$ cat src/rtl/usb_fs_tx_pkt_fmt_if.sv
// Byte-level tx path bundle: protocol-engine side (pid/payload/status) and serializer side (byte stream).
// master = packet formatter, slave = the engine/serializer environment around it.
interface usb_fs_tx_pkt_fmt_if;
    logic       link_reset_i;
    logic       tx_pkt_start_i;
    logic [3:0] tx_pid_i;
    logic       tx_data_avail_i;
    logic       tx_data_get_o;
    logic [7:0] tx_data_i;
    logic       tx_pkt_end_o;
    logic       tx_start_err_o;
    logic       tx_abort_o;
    logic       byte_valid_o;
    logic [7:0] byte_o;
    logic       byte_sop_o;
    logic       byte_eop_o;
    logic       byte_ready_i;
    logic       ser_done_i;
    logic       crc_err_o;

    modport master (
        input  link_reset_i, tx_pkt_start_i, tx_pid_i, tx_data_avail_i, tx_data_i,
               byte_ready_i, ser_done_i,
        output tx_data_get_o, tx_pkt_end_o, tx_start_err_o, tx_abort_o,
               byte_valid_o, byte_o, byte_sop_o, byte_eop_o, crc_err_o
    );

    modport slave (
        output link_reset_i, tx_pkt_start_i, tx_pid_i, tx_data_avail_i, tx_data_i,
               byte_ready_i, ser_done_i,
        input  tx_data_get_o, tx_pkt_end_o, tx_start_err_o, tx_abort_o,
               byte_valid_o, byte_o, byte_sop_o, byte_eop_o, crc_err_o
    );
endinterface

$ cat src/rtl/usb_fs_tx_pkt_fmt.sv
// USB FS tx packet formatter: PID + payload + CRC16 bytes to the serializer (USBDEV_TX_CRC_CHECK_EN adds a CRC self-check).
// Latency: first byte valid one cycle after tx_pkt_start_i; payload gets spaced >= GetGapCyc cycles.
// Backpressure: byte_o/sop/eop held while byte_valid_o && !byte_ready_i; no payload fetch while a byte is pending.
module usb_fs_tx_pkt_fmt #(
    parameter int MaxPktSizeByte = 64,
    parameter int GetGapCyc      = 3
) (
    input logic                 clk_48mhz_i,
    input logic                 rst_i,
    usb_fs_tx_pkt_fmt_if.master bus
);
    localparam int PktCntW = $clog2(MaxPktSizeByte + 1);
    localparam int GapW    = (GetGapCyc > 1) ? $clog2(GetGapCyc) : 1;

    typedef enum logic [2:0] {
        StIdle, StPid, StData, StCrcLo, StCrcHi, StWaitDone
    } state_e;

    state_e             state_q;
    logic [3:0]         pid_q;
    logic [15:0]        crc_q;
    logic [PktCntW-1:0] cnt_q;
    logic [GapW-1:0]    gap_q;
    logic               valid_q, sop_q, eop_q;
    logic [7:0]         byte_q;
    logic               get_q, end_q, start_err_q, abort_q;
    logic               xfer;

    // Reflected CRC16 (0xA001), LSB of the byte first.
    function automatic logic [15:0] crc16_upd(input logic [15:0] c, input logic [7:0] d);
        logic [15:0] r;
        r = c;
        for (int i = 0; i < 8; i++) begin
            r = (r[0] ^ d[i]) ? ((r >> 1) ^ 16'hA001) : (r >> 1);
        end
        return r;
    endfunction

    assign xfer = valid_q && bus.byte_ready_i;

    always_ff @(posedge clk_48mhz_i) begin
        if (rst_i) begin
            state_q     <= StIdle;
            pid_q       <= '0;
            crc_q       <= 16'hFFFF;
            cnt_q       <= '0;
            gap_q       <= '0;
            valid_q     <= 1'b0;
            sop_q       <= 1'b0;
            eop_q       <= 1'b0;
            byte_q      <= '0;
            get_q       <= 1'b0;
            end_q       <= 1'b0;
            start_err_q <= 1'b0;
            abort_q     <= 1'b0;
        end else begin
            get_q       <= 1'b0;
            end_q       <= 1'b0;
            start_err_q <= 1'b0;
            abort_q     <= 1'b0;
            if (gap_q != '0) gap_q <= gap_q - GapW'(1);

            if (state_q != StIdle && bus.link_reset_i) begin
                state_q <= StIdle;
                valid_q <= 1'b0;
                sop_q   <= 1'b0;
                eop_q   <= 1'b0;
                gap_q   <= '0;
                abort_q <= 1'b1;
            end else begin
                if (state_q != StIdle && bus.tx_pkt_start_i) start_err_q <= 1'b1;
                unique case (state_q)
                    StIdle: if (bus.tx_pkt_start_i) begin
                        pid_q   <= bus.tx_pid_i;
                        crc_q   <= 16'hFFFF;
                        cnt_q   <= '0;
                        gap_q   <= '0;
                        valid_q <= 1'b1;
                        byte_q  <= {~bus.tx_pid_i, bus.tx_pid_i};
                        sop_q   <= 1'b1;
                        eop_q   <= (bus.tx_pid_i[1:0] != 2'b11);
                        state_q <= StPid;
                    end
                    StPid: if (xfer) begin
                        valid_q <= 1'b0;
                        sop_q   <= 1'b0;
                        eop_q   <= 1'b0;
                        state_q <= (pid_q[1:0] == 2'b11) ? StData : StWaitDone;
                    end
                    StData: begin
                        if (valid_q) begin
                            if (xfer) valid_q <= 1'b0;
                        end else if (gap_q == '0) begin
                            if (bus.tx_data_avail_i && cnt_q < PktCntW'(MaxPktSizeByte)) begin
                                byte_q  <= bus.tx_data_i;
                                valid_q <= 1'b1;
                                get_q   <= 1'b1;
                                crc_q   <= crc16_upd(crc_q, bus.tx_data_i);
                                cnt_q   <= cnt_q + PktCntW'(1);
                                gap_q   <= GapW'(GetGapCyc - 1);
                            end else begin
                                byte_q  <= ~crc_q[7:0];
                                valid_q <= 1'b1;
                                state_q <= StCrcLo;
                            end
                        end
                    end
                    StCrcLo: if (xfer) begin
                        byte_q  <= ~crc_q[15:8];
                        eop_q   <= 1'b1;
                        state_q <= StCrcHi;
                    end
                    StCrcHi: if (xfer) begin
                        valid_q <= 1'b0;
                        eop_q   <= 1'b0;
                        state_q <= StWaitDone;
                    end
                    StWaitDone: if (bus.ser_done_i) begin
                        end_q   <= 1'b1;
                        state_q <= StIdle;
                    end
                    default: state_q <= StIdle;
                endcase
            end
        end
    end

    assign bus.tx_data_get_o  = get_q;
    assign bus.tx_pkt_end_o   = end_q;
    assign bus.tx_start_err_o = start_err_q;
    assign bus.tx_abort_o     = abort_q;
    assign bus.byte_valid_o   = valid_q;
    assign bus.byte_o         = byte_q;
    assign bus.byte_sop_o     = sop_q;
    assign bus.byte_eop_o     = eop_q;

`ifdef USBDEV_TX_CRC_CHECK_EN
    // Re-runs the CRC over what actually left; a good packet leaves the USB residue.
    logic [15:0] chk_q;
    logic        crc_err_q;

    always_ff @(posedge clk_48mhz_i) begin
        if (rst_i) begin
            chk_q     <= 16'hFFFF;
            crc_err_q <= 1'b0;
        end else begin
            crc_err_q <= 1'b0;
            if (xfer && !bus.link_reset_i) begin
                unique case (state_q)
                    StPid:   chk_q <= 16'hFFFF;
                    StData:  chk_q <= crc16_upd(chk_q, byte_q);
                    StCrcLo: chk_q <= crc16_upd(chk_q, byte_q);
                    StCrcHi: crc_err_q <= (crc16_upd(chk_q, byte_q) != 16'hB001);
                    default: chk_q <= chk_q;
                endcase
            end
        end
    end

    assign bus.crc_err_o = crc_err_q;
`else
    assign bus.crc_err_o = 1'b0;
`endif
endmodule

$ cat src/flat_wrapper.sv
// flat-port wrapper written by rule: the top's interface ports become plain ports
module usb_fs_tx_pkt_fmt_flat 
#(
    parameter int MaxPktSizeByte = 64,
    parameter int GetGapCyc      = 3
)
  (clk_48mhz_i, rst_i, bus_link_reset_i, bus_tx_pkt_start_i, bus_tx_pid_i, bus_tx_data_avail_i, bus_tx_data_i, bus_byte_ready_i, bus_ser_done_i, bus_tx_data_get_o, bus_tx_pkt_end_o, bus_tx_start_err_o, bus_tx_abort_o, bus_byte_valid_o, bus_byte_o, bus_byte_sop_o, bus_byte_eop_o, bus_crc_err_o);
  usb_fs_tx_pkt_fmt_if bus_i ();
  input logic clk_48mhz_i;
  input logic rst_i;
  input wire logic [$bits(bus_i.link_reset_i)-1:0] bus_link_reset_i;
  input wire logic [$bits(bus_i.tx_pkt_start_i)-1:0] bus_tx_pkt_start_i;
  input wire logic [$bits(bus_i.tx_pid_i)-1:0] bus_tx_pid_i;
  input wire logic [$bits(bus_i.tx_data_avail_i)-1:0] bus_tx_data_avail_i;
  input wire logic [$bits(bus_i.tx_data_i)-1:0] bus_tx_data_i;
  input wire logic [$bits(bus_i.byte_ready_i)-1:0] bus_byte_ready_i;
  input wire logic [$bits(bus_i.ser_done_i)-1:0] bus_ser_done_i;
  output wire logic [$bits(bus_i.tx_data_get_o)-1:0] bus_tx_data_get_o;
  output wire logic [$bits(bus_i.tx_pkt_end_o)-1:0] bus_tx_pkt_end_o;
  output wire logic [$bits(bus_i.tx_start_err_o)-1:0] bus_tx_start_err_o;
  output wire logic [$bits(bus_i.tx_abort_o)-1:0] bus_tx_abort_o;
  output wire logic [$bits(bus_i.byte_valid_o)-1:0] bus_byte_valid_o;
  output wire logic [$bits(bus_i.byte_o)-1:0] bus_byte_o;
  output wire logic [$bits(bus_i.byte_sop_o)-1:0] bus_byte_sop_o;
  output wire logic [$bits(bus_i.byte_eop_o)-1:0] bus_byte_eop_o;
  output wire logic [$bits(bus_i.crc_err_o)-1:0] bus_crc_err_o;
  assign bus_i.link_reset_i = bus_link_reset_i;
  assign bus_i.tx_pkt_start_i = bus_tx_pkt_start_i;
  assign bus_i.tx_pid_i = bus_tx_pid_i;
  assign bus_i.tx_data_avail_i = bus_tx_data_avail_i;
  assign bus_i.tx_data_i = bus_tx_data_i;
  assign bus_i.byte_ready_i = bus_byte_ready_i;
  assign bus_i.ser_done_i = bus_ser_done_i;
  assign bus_tx_data_get_o = bus_i.tx_data_get_o;
  assign bus_tx_pkt_end_o = bus_i.tx_pkt_end_o;
  assign bus_tx_start_err_o = bus_i.tx_start_err_o;
  assign bus_tx_abort_o = bus_i.tx_abort_o;
  assign bus_byte_valid_o = bus_i.byte_valid_o;
  assign bus_byte_o = bus_i.byte_o;
  assign bus_byte_sop_o = bus_i.byte_sop_o;
  assign bus_byte_eop_o = bus_i.byte_eop_o;
  assign bus_crc_err_o = bus_i.crc_err_o;
  usb_fs_tx_pkt_fmt #(.MaxPktSizeByte(MaxPktSizeByte), .GetGapCyc(GetGapCyc)) u_core (.clk_48mhz_i(clk_48mhz_i), .rst_i(rst_i), .bus(bus_i));
endmodule
$ cat config.mk
export PLATFORM = ihp-sg13g2
export DESIGN_NAME = usb_fs_tx_pkt_fmt_flat
export DESIGN_NICKNAME = d
export VERILOG_FILES = /design/src/rtl/usb_fs_tx_pkt_fmt_if.sv /design/src/rtl/usb_fs_tx_pkt_fmt.sv /design/src/flat_wrapper.sv
export SDC_FILE = /design/constraint.sdc
export NUM_CORES = 1
export LEC_CHECK = 0
export ABC_AREA = 1
export BUFFER_PORTS_ARGS = -buffer_cell sg13g2_buf_4
export CAP_MARGIN = 20
export CORE_MARGIN = 30
export CORE_UTILIZATION = 60
export CTS_CLUSTER_SIZE = 4
export DETAILED_ROUTE_END_ITERATION = 16
export PLACE_DENSITY = 0.84
export SYNTH_ARGS = -nofsm -noshare
export SYNTH_HDL_FRONTEND = slang
export SYNTH_SLANG_ARGS = --single-unit
$ cat constraint.sdc
create_clock -name clk_48mhz_i -period 2.4 [get_ports clk_48mhz_i]
set_input_delay 0.6 -clock clk_48mhz_i [delete_from_list [all_inputs] [get_ports clk_48mhz_i]]
set_output_delay 0.6 -clock clk_48mhz_i [all_outputs]
set_load 0.005 [all_outputs]
# Yosys cells after proc, flatten, opt, wreduce, memory -nomap -nowiden
# Index checks and enable logic that the tools add are counted.
# W data, S select, Z words.
# totals
n_memories	0
out_inout_bits	16
ff_bits	45
latchBits	0
ramBits	0
input_bits	19
rom_bits	0
elab_cells	134
# op_classes
bitwise	23
muxes	54
shift	0
magnitude_cmp	1
addsub	2
n_reduce_logical	24
div	0
mul	0
eq_ne	17
# ops
operator	count
$mux W16	12
$mux W8	5
$pmux W16 S2	1
$mux W7	4
$mux W3	9
$not A2 Y3	8
$pmux W8 S3	1
$pmux W3 S6	1
$not A8 Y8	2
$pmux W7 S2	1
$ne A2 B1 Y1 const B	6
$reduce_and A6 Y1	2
$reduce_bool A3 Y1	4
$mux W1	11
$mux W2	5
$ne A2 B2 Y1 const B	5
$reduce_and A3 Y1	3
$reduce_and A8 Y1	1
$xor A1 B1 Y1	8
$add A7 B1 Y7 const B	1
$lt A7 B7 Y1 const B	1
$eq A3 B2 Y1 const B	2
$eq A3 B3 Y1 const B	2
$pmux W1 S3	2
15 further kinds	24

# Depth between registers and ports, before layout
# Gate-level depths: netlist of run 1.
# logic_depth
ltp_word	20
mapped_depth	13

# Worst setup path after synthesis of run 1
# No wires, ideal clock.
# synth_timing
path_kind	input to register
start	input port bus_tx_data_i[6]
end	register u_core.crc_q[0]
required_ns	2.280
arrival_ns	1.400
setup_slack_ns	0.881
n_path_buf	0
path_stages	11
path_cell_list	xnor2_1 > xnor2_1 > nand2_1 > nand2_1 > nand2_1 > nand2_2 > nand2_1 > nand3_1 > nand3_1 > nand2_1 > nand2_1
# synth_via
elab_chain_cells	8
# synth_rtl
item	line_no	rtl
start, declared	flat_wrapper.sv:15	input wire logic [$bits(bus_i.tx_data_i)-1:0] bus_tx_data_i;
$xor A1 B1 Y1	usb_fs_tx_pkt_fmt.sv:34	r = (r[0] ^ d[i]) ? ((r >> 1) ^ 16'hA001) : (r >> 1);
$mux W16	usb_fs_tx_pkt_fmt.sv:34	
$xor A1 B1 Y1	usb_fs_tx_pkt_fmt.sv:34	
$mux W16	usb_fs_tx_pkt_fmt.sv:34	
$mux W16	usb_fs_tx_pkt_fmt.sv:94	if (bus.tx_data_avail_i && cnt_q < PktCntW'(MaxPktSizeByte)) begin
$mux W16	usb_fs_tx_pkt_fmt.sv:93	end else if (gap_q == '0) begin
$mux W16	usb_fs_tx_pkt_fmt.sv:91	if (valid_q) begin
$pmux W16 S2	usb_fs_tx_pkt_fmt.sv:72	unique case (state_q)
end signal, assigned	usb_fs_tx_pkt_fmt.sv:98	crc_q <= crc16_upd(crc_q, bus.tx_data_i);
end, declared	usb_fs_tx_pkt_fmt.sv:21	logic [15:0] crc_q;
# Every way passes these cells. The select of a mux whose other input is x is not followed.
# A chain may end at the register's enable or synchronous reset.

# Worst setup path in the final report of run 1
# layout_timing
start	input port bus_tx_data_avail_i
end	register u_core.crc_q[8]
# layout_via
elab_chain_cells	3
# layout_rtl
item	line_no	rtl
start, declared	flat_wrapper.sv:14	input wire logic [$bits(bus_i.tx_data_avail_i)-1:0] bus_tx_data_avail_i;
$logic_and A1 B1 Y1	usb_fs_tx_pkt_fmt.sv:94	
$ne A2 B1 Y1 (no line)	n/a	
$reduce_and A6 Y1 (no line)	n/a	
# Every way passes these cells.

==> impl_metrics.toml, run 1 <==
[die]
core_area_sq_mm = 0.007679
die_x_um = 149.0
initial_core_util = 0.6191
n_tap_cell = 0
die_area_sq_mm = 0.02220
ioPinCount = 35
rows = 23
dieHeight_um = 149.0

[finish]
drive_above_1_share = 0.1490
diodes = 0
area_delta_synth_final_pct = 19.96
nNetsFinal = 434

[clock_tree]
htreeDepth = 3
clock_latency_ps = 230
cts_buffer_depth = 2
cts_root_buf = "buf_4"
cts_tree = "done"
cts_resized = 0
cts_buffers = 9
cts_hold_buf = 0
clk_pin_slew_ps = 50
cts_setup_buffers = 0
cts_sinks = 45

[global_route]
antenna_found_initial = 0
overflow = 0
grt_max_degree = 9
grt_use_total = 0.05862
grt_pass1_vias = 2407
grt_pass1_wl_um = 14530

[drt]
final_antenna_net_count = 0
metal2_length_um = 4399
vias = 2431
drt_iter0_drc = 212
firstDrtPassIters = 4
route.metal3.wl_um = 4302
via_per_inst = 5.844
wl_um = 9308
wl_metal4_um = 597
wl_per_cell_um = 22.38
drc = 0

[placement]
hpwl_um = 7548
place_ws_ps = 521.8
place.gp.congestion = 0.4943
place.port_buffers = 33

[sta]
slew_headroom = 0.8798
finalClockSkew_ps = 4.445
worst_slew_pin_slew_ps = 301.4
fmax_mhz = 596.1
fin_tns_setup_ps = 0
setup_ws_ps = 722.5
setup_violations = 0
layout_worst_path_cycle_share = 0.6990
slew_viol_final = 0
drv_fanout = 0
rsz0062_at_grt = "false"
finalHoldViolCount = 0
period_needed_ps = 1678

[synth]
ys_seq_area_frac = 0.4638
syn-cell-area_sq_mm = 0.004754
ys_warn_count = 1
synthTopCellsByCount = "46 x nand2_1, 45 x dfrbpq_1, 39 x a21oi_1, 30 x inv_1, 29 x o21ai_1"
syn_avg_cell_area_sq_um = 14.86
synth_cells = 320
synth-seq-cells = 45
synth_area_leaders = "dfrbpq_1 46%, a21oi_1 7.4%, nand2_1 7.0%, o21ai_1 5.5%, xnor2_1 5.5%"
post_synth_num_cell_types = 29
synth_top_area_share = 0.4638
synthFlopType = "dfrbpq_1"
synth.most_common_cell = "nand2_1"
synth_area_leader_cell = "dfrbpq_1"

[hold_path]
holdPathEnd = "u_core.gap_q[0]$_SDFF_PP0_"
hp-start = "u_core.gap_q[0]$_SDFF_PP0_"
hold_path_depth = 1
hp-class = "reg -> reg"

[worst_setup_path]
reg2reg_from = "u_core.bus.byte_valid_o$_SDFFE_PP0P_"
reg2regPathDepth = 10
crit_path_start_kind = "input pin"
cpPeakStageDelay_ps = 240
arrival_ps = 1790
required_ps = 2510
r2r_slack_ps = 820
reg2reg_to = "u_core.crc_q[8]$_SDFFE_PP1P_"
path_cells = "buf_4 > nor2b_1 > nor2_2 > nor2_1 > nand2_2 > buf_1 > buf_1 > a22oi_1 > nand2b_1"
end_kind = "flip-flop"
slowest_stage = "nor2b_1"
cp_top_family = "simple AND/OR/NAND/NOR gates"
crit_type = "in -> reg"
path_buf_inv = 3
cp_max_fo = 8
path_common_cell = "buf_1"
critPathLaunch = "bus_tx_data_avail_i"

[pwr]
power_frac_seq = 0.520
power.share.clock = 0.119
power_switching_share = 0.3235
p_sw_mw = 0.8284
power_frac_comb = 0.361
power_mw = 2.560
max-vdd-ir-drop_v = 0.007304
power.leakage_nw = 151.8
p_int_mw = 1.732
p_per_area_mw_per_mm2 = 449.0

[run_status]
status = "finished clean"

[run]
maxCapViolCount = 0
## routing by layer
layer,share of wire,GRT usage
Metal2,0.47,0.1445
Metal3,0.46,0.09416
Metal4,0.064,0.001435
Metal5,0.00097,0
## how the worst max path moves through the flow
stage | to | slack, ps | depth (start not counted)
final | u_core.crc_q[8]$_SDFFE_PP1P_ | 720 | 9
after global routing | u_core.crc_q[8]$_SDFFE_PP1P_ | 610 | 9
after CTS | u_core.crc_q[8]$_SDFFE_PP1P_ | 750 | 9
after detailed placement | u_core.crc_q[8]$_SDFFE_PP1P_ | 520 | 9
after global placement | u_core.crc_q[8]$_SDFFE_PP1P_ | 590 | 9
after floorplan | u_core.crc_q[0]$_SDFFE_PP1P_ | 880 | 11
## metrics by stage
step                cells  hold WS [ps]  area (sq um)    util
floorplan             364         253.0          5073       -
detailed placement    404         274.3          5556  0.7235
finish                416         282.6          5703  0.7427
global placement      404         271.8          5556  0.7235
CTS                   416         287.4          5703  0.7427
global route          416         303.7          5703  0.7427
## logic make-up (layout without fill, tap and decap cells)
kind of cell           count (synthesis)  after routing  synth area share
buffers and inverters                 47             99           0.07558
XOR/XNOR                              25             25           0.07634
flip-flops                            45             45            0.4638
AO/OA/AOI/OAI                         84             84            0.1732
AND/OR/NAND/NOR                      117            117            0.2080
other                                  2             46          0.003054
## layout make-up
type | instances | area (sq um)
Clock buffer | 9 | 130.6
Clock inverter | 3 | 16.33
Fill cell | 379 | 1976
Inverter | 37 | 239.5
Multi-Input combinational cell | 226 | 2175
Sequential cell | 45 | 2205
Tie cell | 46 | 333.8
Timing Repair Buffer | 50 | 602.4
## cell usage in the layout (no fill, tap or decap), drive strengths merged
cell and instances:
buf 59, nand2 52, dfrbpq 45, tiehi 45, inv 40, a21oi 39
o21ai 29, nor3 20, xnor2 18, nor2 18, nand3 13, a221oi 9
nand2b 7, a22oi 7, xor2 7, nor2b 3, nand4 1, or2 1
nor4 1, and2 1, tielo 1
## state kept, by name, indices dropped and copies added, names as in the netlist
| signal | flops |
|---|---|
| u_core.bus.byte_eop_o | 1 |
| u_core.bus.byte_o | 8 |
| u_core.bus.byte_sop_o | 1 |
| u_core.bus.byte_valid_o | 1 |
| u_core.bus.tx_abort_o | 1 |
| u_core.bus.tx_data_get_o | 1 |
| u_core.bus.tx_pkt_end_o | 1 |
| u_core.bus.tx_start_err_o | 1 |
| u_core.cnt_q | 7 |
| u_core.crc_q | 16 |
| u_core.gap_q | 2 |
| u_core.pid_q | 2 |
| u_core.state_q | 3 |
## power by group through the flow
stage / registers (mW) / clock network, mW / logic [mW]
4_1_cts: 1.33 / 0.316 / 0.920
6_report: 1.33 / 0.304 / 0.924
2_1_floorplan: 1.31 / 0 / 0.690
3_3_place_gp: 1.34 / 0 / 0.883
3_5_place_dp: 1.34 / 0 / 0.912
5_1_grt: 1.34 / 0.337 / 1.03
(Power assumes the default switching activity.)
==> run 2: changes to the inputs <==
--- a/config.mk
+++ b/config.mk
@@ -9,10 +9,10 @@
 export BUFFER_PORTS_ARGS = -buffer_cell sg13g2_buf_4
 export CAP_MARGIN = 20
 export CORE_MARGIN = 30
-export CORE_UTILIZATION = 60
+export CORE_UTILIZATION = 58
 export CTS_CLUSTER_SIZE = 4
 export DETAILED_ROUTE_END_ITERATION = 16
-export PLACE_DENSITY = 0.84
+export PLACE_DENSITY = 0.81
 export SYNTH_ARGS = -nofsm -noshare
 export SYNTH_HDL_FRONTEND = slang
 export SYNTH_SLANG_ARGS = --single-unit
==> constraint.sdc (replaced) <==
create_clock -name clk_48mhz_i -period 1.7 [get_ports clk_48mhz_i]
set_input_delay 0.425 -clock clk_48mhz_i [delete_from_list [all_inputs] [get_ports clk_48mhz_i]]
set_output_delay 0.425 -clock clk_48mhz_i [all_outputs]
set_load 0.005 [all_outputs]
==> run 2 against run 1 <==
  * Worst hold slack gained 5.1 ps
  * Clock skew is essentially flat
  * Combinational power grew 42%
  * Count of clock-buffer cells in the layout is the same
  * Flip-flop and latch count is the same
  * Global-route usage is essentially flat
  * Setup slack lost 560 ps
  * Via count shrank 1.6%
  * Critical path type is now reg -> reg
  * Largest cell class unchanged
  * Largest power group unchanged
==> impl_metrics.toml, run 2 (synthesis results as in run 1) <==
[pwr]
p_sw_mw = 1.165
p_per_area_mw_per_mm2 = 631.6
power_switching_share = 0.3222
power.leakage_nw = 159.3
max-vdd-ir-drop_v = 0.006359
p_int_mw = 2.451
power_mw = 3.617
power_frac_comb = 0.362
power_frac_seq = 0.519
power.share.clock = 0.120

[hold_path]
hp-start = "u_core.cnt_q[3]$_SDFFE_PP0P_"
hp-class = "reg -> reg"

[worst_setup_path]
required_ps = 1810
path_cells = "inv_8 > nand2_2 > nor2_2 > inv_4 > buf_1 > nor2_2 > nor2_1 > nand2_2 > buf_1 > buf_1 > a21oi_1 > nand2_1"
critPathLaunch = "u_core.state_q[0]$_SDFFE_PP0P_"
cp_top_family = "buffers and inverters"
path_common_cell = "buf_1"
path_buf_inv = 5
arrival_ps = 1640
cp_max_fo = 8
cpPeakStageDelay_ps = 290
slowest_stage = "dfrbpq_1"
crit_type = "reg -> reg"
end_kind = "flip-flop"
reg2reg_from = "u_core.state_q[0]$_SDFFE_PP0P_"
crit_path_start_kind = "flip-flop"
r2r_slack_ps = 170

[drt]
vias = 2393
firstDrtPassIters = 4
wl_per_cell_um = 22.58
final_antenna_net_count = 0
drt_iter0_drc = 112
via_per_inst = 5.711
wl_um = 9462
drc = 0

[sta]
fmax_mhz = 652.0
worst_slew_pin_slew_ps = 295.4
rsz0062_at_grt = "false"
fin_tns_setup_ps = 0
setup_violations = 0
setup_ws_ps = 166.2
drv_fanout = 0
layout_worst_path_cycle_share = 0.9022
finalClockSkew_ps = 4.363
finalHoldViolCount = 0
slew_headroom = 0.8822
period_needed_ps = 1534
slew_viol_final = 0

[clock_tree]
cts_hold_buf = 0
cts_resized = 0
cts_sinks = 45
clock_latency_ps = 230
clk_pin_slew_ps = 40
cts_buffer_depth = 2
cts_buffers = 9
htreeDepth = 3
cts_setup_buffers = 0
cts_root_buf = "buf_4"
cts_tree = "done"

[die]
initial_core_util = 0.6059
die_area_sq_mm = 0.02266
rows = 23
ioPinCount = 35
core_area_sq_mm = 0.007845
n_tap_cell = 0
dieHeight_um = 150.5
die_x_um = 150.5

[finish]
post-route-util = 0.7299
diodes = 0
area_delta_synth_final_pct = 20.46
largest_register_ffs = 16
final_cell_mix = "46 x nand2_1, 45 x dfrbpq_1, 45 x tiehi"
drive_above_1_share = 0.1504
max_flop_register = "u_core.crc_q"
nNetsFinal = 437
mostFrequentLayoutCell = "nand2_1"

[run_status]
status = "finished clean"

[run]
maxCapViolCount = 0

[global_route]
grt_max_degree = 9
grt_use_total = 0.05826
overflow = 0
grt_pass1_vias = 2467
grt_pass1_wl_um = 14840
antenna_found_initial = 0

[placement]
place.gp.congestion = 0.5082
place_ws_ps = 86.31
hpwl_um = 7678
place.port_buffers = 33
run 2: cell types whose count changed in the layout (fill, tap and decap cells not counted), sizes merged:
cell  change
buf       +3
run 2: layout make-up:
class                      count  area [sq um]
clock inverter                 3         16.33
timing repair buffer          53         626.0
sequential                    45          2205
inverter                      37         239.5
fill                         394          2119
clock buffer                   9         130.6
tie                           46         333.8
multi-input combinational    226          2175
run 2: final timing paths:
| check | cells after the start | to |
|---|---|---|
| max | 12 | u_core.crc_q[11]$_SDFFE_PP1P_ |
| min | 2 | u_core.cnt_q[3]$_SDFFE_PP0P_ |
| max reg2reg | 12 | u_core.crc_q[11]$_SDFFE_PP1P_ |
| min reg2reg | 2 | u_core.cnt_q[3]$_SDFFE_PP0P_ |
run 2: power groups by stage:
stage	clock network (mW)	logic [mW]	registers [mW]
3_5_place_dp	0	1.30	1.89
6_report	0.432	1.31	1.88
5_1_grt	0.478	1.47	1.89
4_1_cts	0.450	1.30	1.87
2_1_floorplan	0	0.974	1.85
3_3_place_gp	0	1.26	1.89
run 2: worst reg2reg max path: stages (launching register included):
cell	delay [ps]
dfrbpq_1	290
inv_8	60
nand2_2	40
nor2_2	50
inv_4	40
buf_1	160
nor2_2	120
nor2_1	100
nand2_2	130
buf_1	160
buf_1	120
a21oi_1	90
nand2_1	60
run 2: per-stage QoR:
| step | std cells | hold WS, ps | area (sq um) |
|---|---|---|---|
| 2_1_floorplan | 364 | 253.0 | 5073 |
| 3_3_place_gp | 407 | 270.0 | 5579 |
| 3_5_place_dp | 407 | 277.2 | 5579 |
| 4_1_cts | 419 | 289.7 | 5726 |
| 5_1_grt | 419 | 307.1 | 5726 |
| 6_report | 419 | 287.7 | 5726 |
run 2: routing by layer:
metal | wire, um | share of wire | vias to the layer above | GRT usage
Metal1 | - | - | 1267 | -
Metal2 | 4869 | 0.51 | 1058 | 0.1460
Metal3 | 4216 | 0.45 | 68 | 0.09163
Metal4 | 376 | 0.040 | 0 | 0.001850
Metal5 | 0 | 0 | - | 0
==> run 3: changes to the inputs <==
--- a/config.mk
+++ b/config.mk
@@ -13,6 +13,7 @@
 export CTS_CLUSTER_SIZE = 4
 export DETAILED_ROUTE_END_ITERATION = 16
 export PLACE_DENSITY = 0.81
+export SETUP_SLACK_MARGIN = 0.3
 export SYNTH_ARGS = -nofsm -noshare
 export SYNTH_HDL_FRONTEND = slang
 export SYNTH_SLANG_ARGS = --single-unit
==> run 3 against run 2 <==
  * First-iteration DRC count up 13%
  * Global-route usage increased by 0.054 points
  * Fmax up 15%
  * Clock power is 0.9% higher
  * Critical path depth increased by 1
  * Critical path type unchanged
  * Sequential share of layout area decreased by 1.2 points
  * Combinational power grew 14%
  * Worst hold slack is essentially flat
  * Final cell count rose by 3.6%
  * Flip-flop and latch count stayed put
  * Design area grew 3.5%
  * Total power grew 5.0%
==> impl_metrics.toml, run 3 (synthesis results as in run 1) <==
[run_status]
status = "finished clean"

[global_route]
grt_max_degree = 9
overflow = 0
grt_use_total = 0.05880
grt_pass1_wl_um = 14970
grt_pass1_vias = 2480
antenna_found_initial = 0

[worst_setup_path]
crit_path_start_kind = "flip-flop"
crit_type = "reg -> reg"
r2r_slack_ps = 370
arrival_ps = 1440
reg2reg_from = "u_core.state_q[1]$_SDFFE_PP0P_"
cp_max_fo = 7
end_kind = "flip-flop"
required_ps = 1810
critPathLaunch = "u_core.state_q[1]$_SDFFE_PP0P_"

[clock_tree]
cts_root_buf = "buf_4"
cts_sinks = 45
htreeDepth = 3
cts_buffer_depth = 2
clock_latency_ps = 230
clk_pin_slew_ps = 40
cts_tree = "done"
cts_hold_buf = 0
cts_buffers = 9

[finish]
area_delta_synth_final_pct = 24.73
nNetsFinal = 452
drive_above_1_share = 0.1866
diodes = 0
max_flop_register = "u_core.crc_q"
stdcell_count = 434
final_cell_mix = "46 x nand2_1, 45 x tiehi, 44 x buf_4"
mostFrequentLayoutCell = "nand2_1"
largest_register_ffs = 16

[drt]
final_antenna_net_count = 0
wl_per_cell_um = 22.44
vias = 2478
drc = 0
via_per_inst = 5.710
firstDrtPassIters = 4
drt_iter0_drc = 127
wl_um = 9740

[sta]
fmax_mhz = 749.9
slew_headroom = 0.8872
fin_tns_setup_ps = 0
drv_fanout = 0
finalHoldViolCount = 0
setup_violations = 0
rsz0062_at_grt = "true"
worst_slew_pin_slew_ps = 282.8
holdWs_ps = 287.5
layout_worst_path_cycle_share = 0.7844
period_needed_ps = 1333
finalClockSkew_ps = 3.175
slew_viol_final = 0

[placement]
hpwl_um = 7678
placed_cells = 407
place.gp.congestion = 0.5082
place.port_buffers = 33

[pwr]
p_int_mw = 2.579
power_frac_seq = 0.494
power.share.clock = 0.115
p_sw_mw = 1.219
power_switching_share = 0.3209
p_per_area_mw_per_mm2 = 640.5
max-vdd-ir-drop_v = 0.006223
power.leakage_nw = 153.7
power_frac_comb = 0.392

[hold_path]
hp-start = "u_core.cnt_q[3]$_SDFFE_PP0P_"
hp-class = "reg -> reg"

[die]
core_area_sq_mm = 0.007845
n_tap_cell = 0
ioPinCount = 35
dieHeight_um = 150.5
die_area_sq_mm = 0.02266
initial_core_util = 0.6059
die_x_um = 150.5
rows = 23

[run]
maxCapViolCount = 0
-- run 3: cell types whose count changed in the layout (fill, tap and decap cells not counted) --
cell,previous run,this run
nor3_1,19,18
dfrbpq_1,45,42
nor3_2,1,2
dfrbpq_2,0,3
buf_2,1,8
buf_1,19,22
inv_2,2,3
inv_1,33,32
buf_8,0,3
nor2_1,12,11
buf_4,42,44
nor2_2,6,7
-- run 3: critical path, cell delays in order, from the launching register on --
cell      delay, ps
dfrbpq_2        210
inv_4            40
nand2_2          70
nor2_2          100
inv_2            50
nand2_2          50
nand3_1          80
buf_4           100
inv_1            40
nand2_2         110
buf_8           120
buf_1            90
a21oi_1         100
nand2_1          60
-- run 3: worst paths after layout --
check | endpoint | depth (start not counted)
worst max register to register | u_core.crc_q[11]$_SDFFE_PP1P_ | 13
worst min-delay path | u_core.cnt_q[3]$_SDFFE_PP0P_ | 2
worst min register to register | u_core.cnt_q[3]$_SDFFE_PP0P_ | 2
worst max-delay path | u_core.crc_q[11]$_SDFFE_PP1P_ | 13
-- run 3: layout make-up --
type | count | area (sq um)
fill | 369 | 1916
timing repair buffer | 68 | 811.0
sequential | 45 | 2210
clock buffer | 9 | 130.6
clock inverter | 3 | 16.33
inverter | 37 | 241.3
multi-input combinational | 226 | 2186
tie | 46 | 333.8
-- run 3: repair_timing --
item	4_1_cts	5_1_grt
endpoints found under the setup margin	28	24
pin swaps	3	4
setup buffers	2	13
resized for setup	8	6
-- run 3: layer usage --
metal,part of all wire,wire [um],track usage
Metal3,0.44,4279,0.09131
Metal4,0.033,325,0.001850
Metal5,0,0,0
Metal2,0.53,5135,0.1488
-- run 3: power groups by stage --
stage / logic [mW] / registers [mW] / clock network (mW)
after floorplan: 0.974 / 1.85 / 0
final: 1.49 / 1.88 / 0.436
after global placement: 1.26 / 1.89 / 0
after CTS: 1.32 / 1.88 / 0.450
after detailed placement: 1.30 / 1.89 / 0
after global routing: 1.64 / 1.89 / 0.477
-- run 3: stage by stage --
step                      power, mW    util  setup WS, ps  cell area, sq um
after floorplan               2.827       -         355.5              5073
after CTS                     3.653  0.7373         319.7              5784
after detailed placement      3.189  0.7111         86.31              5579
final                         3.798  0.7558         366.5              5929
after global routing          4.010  0.7558         277.3              5929
after global placement        3.145  0.7111         115.4              5579
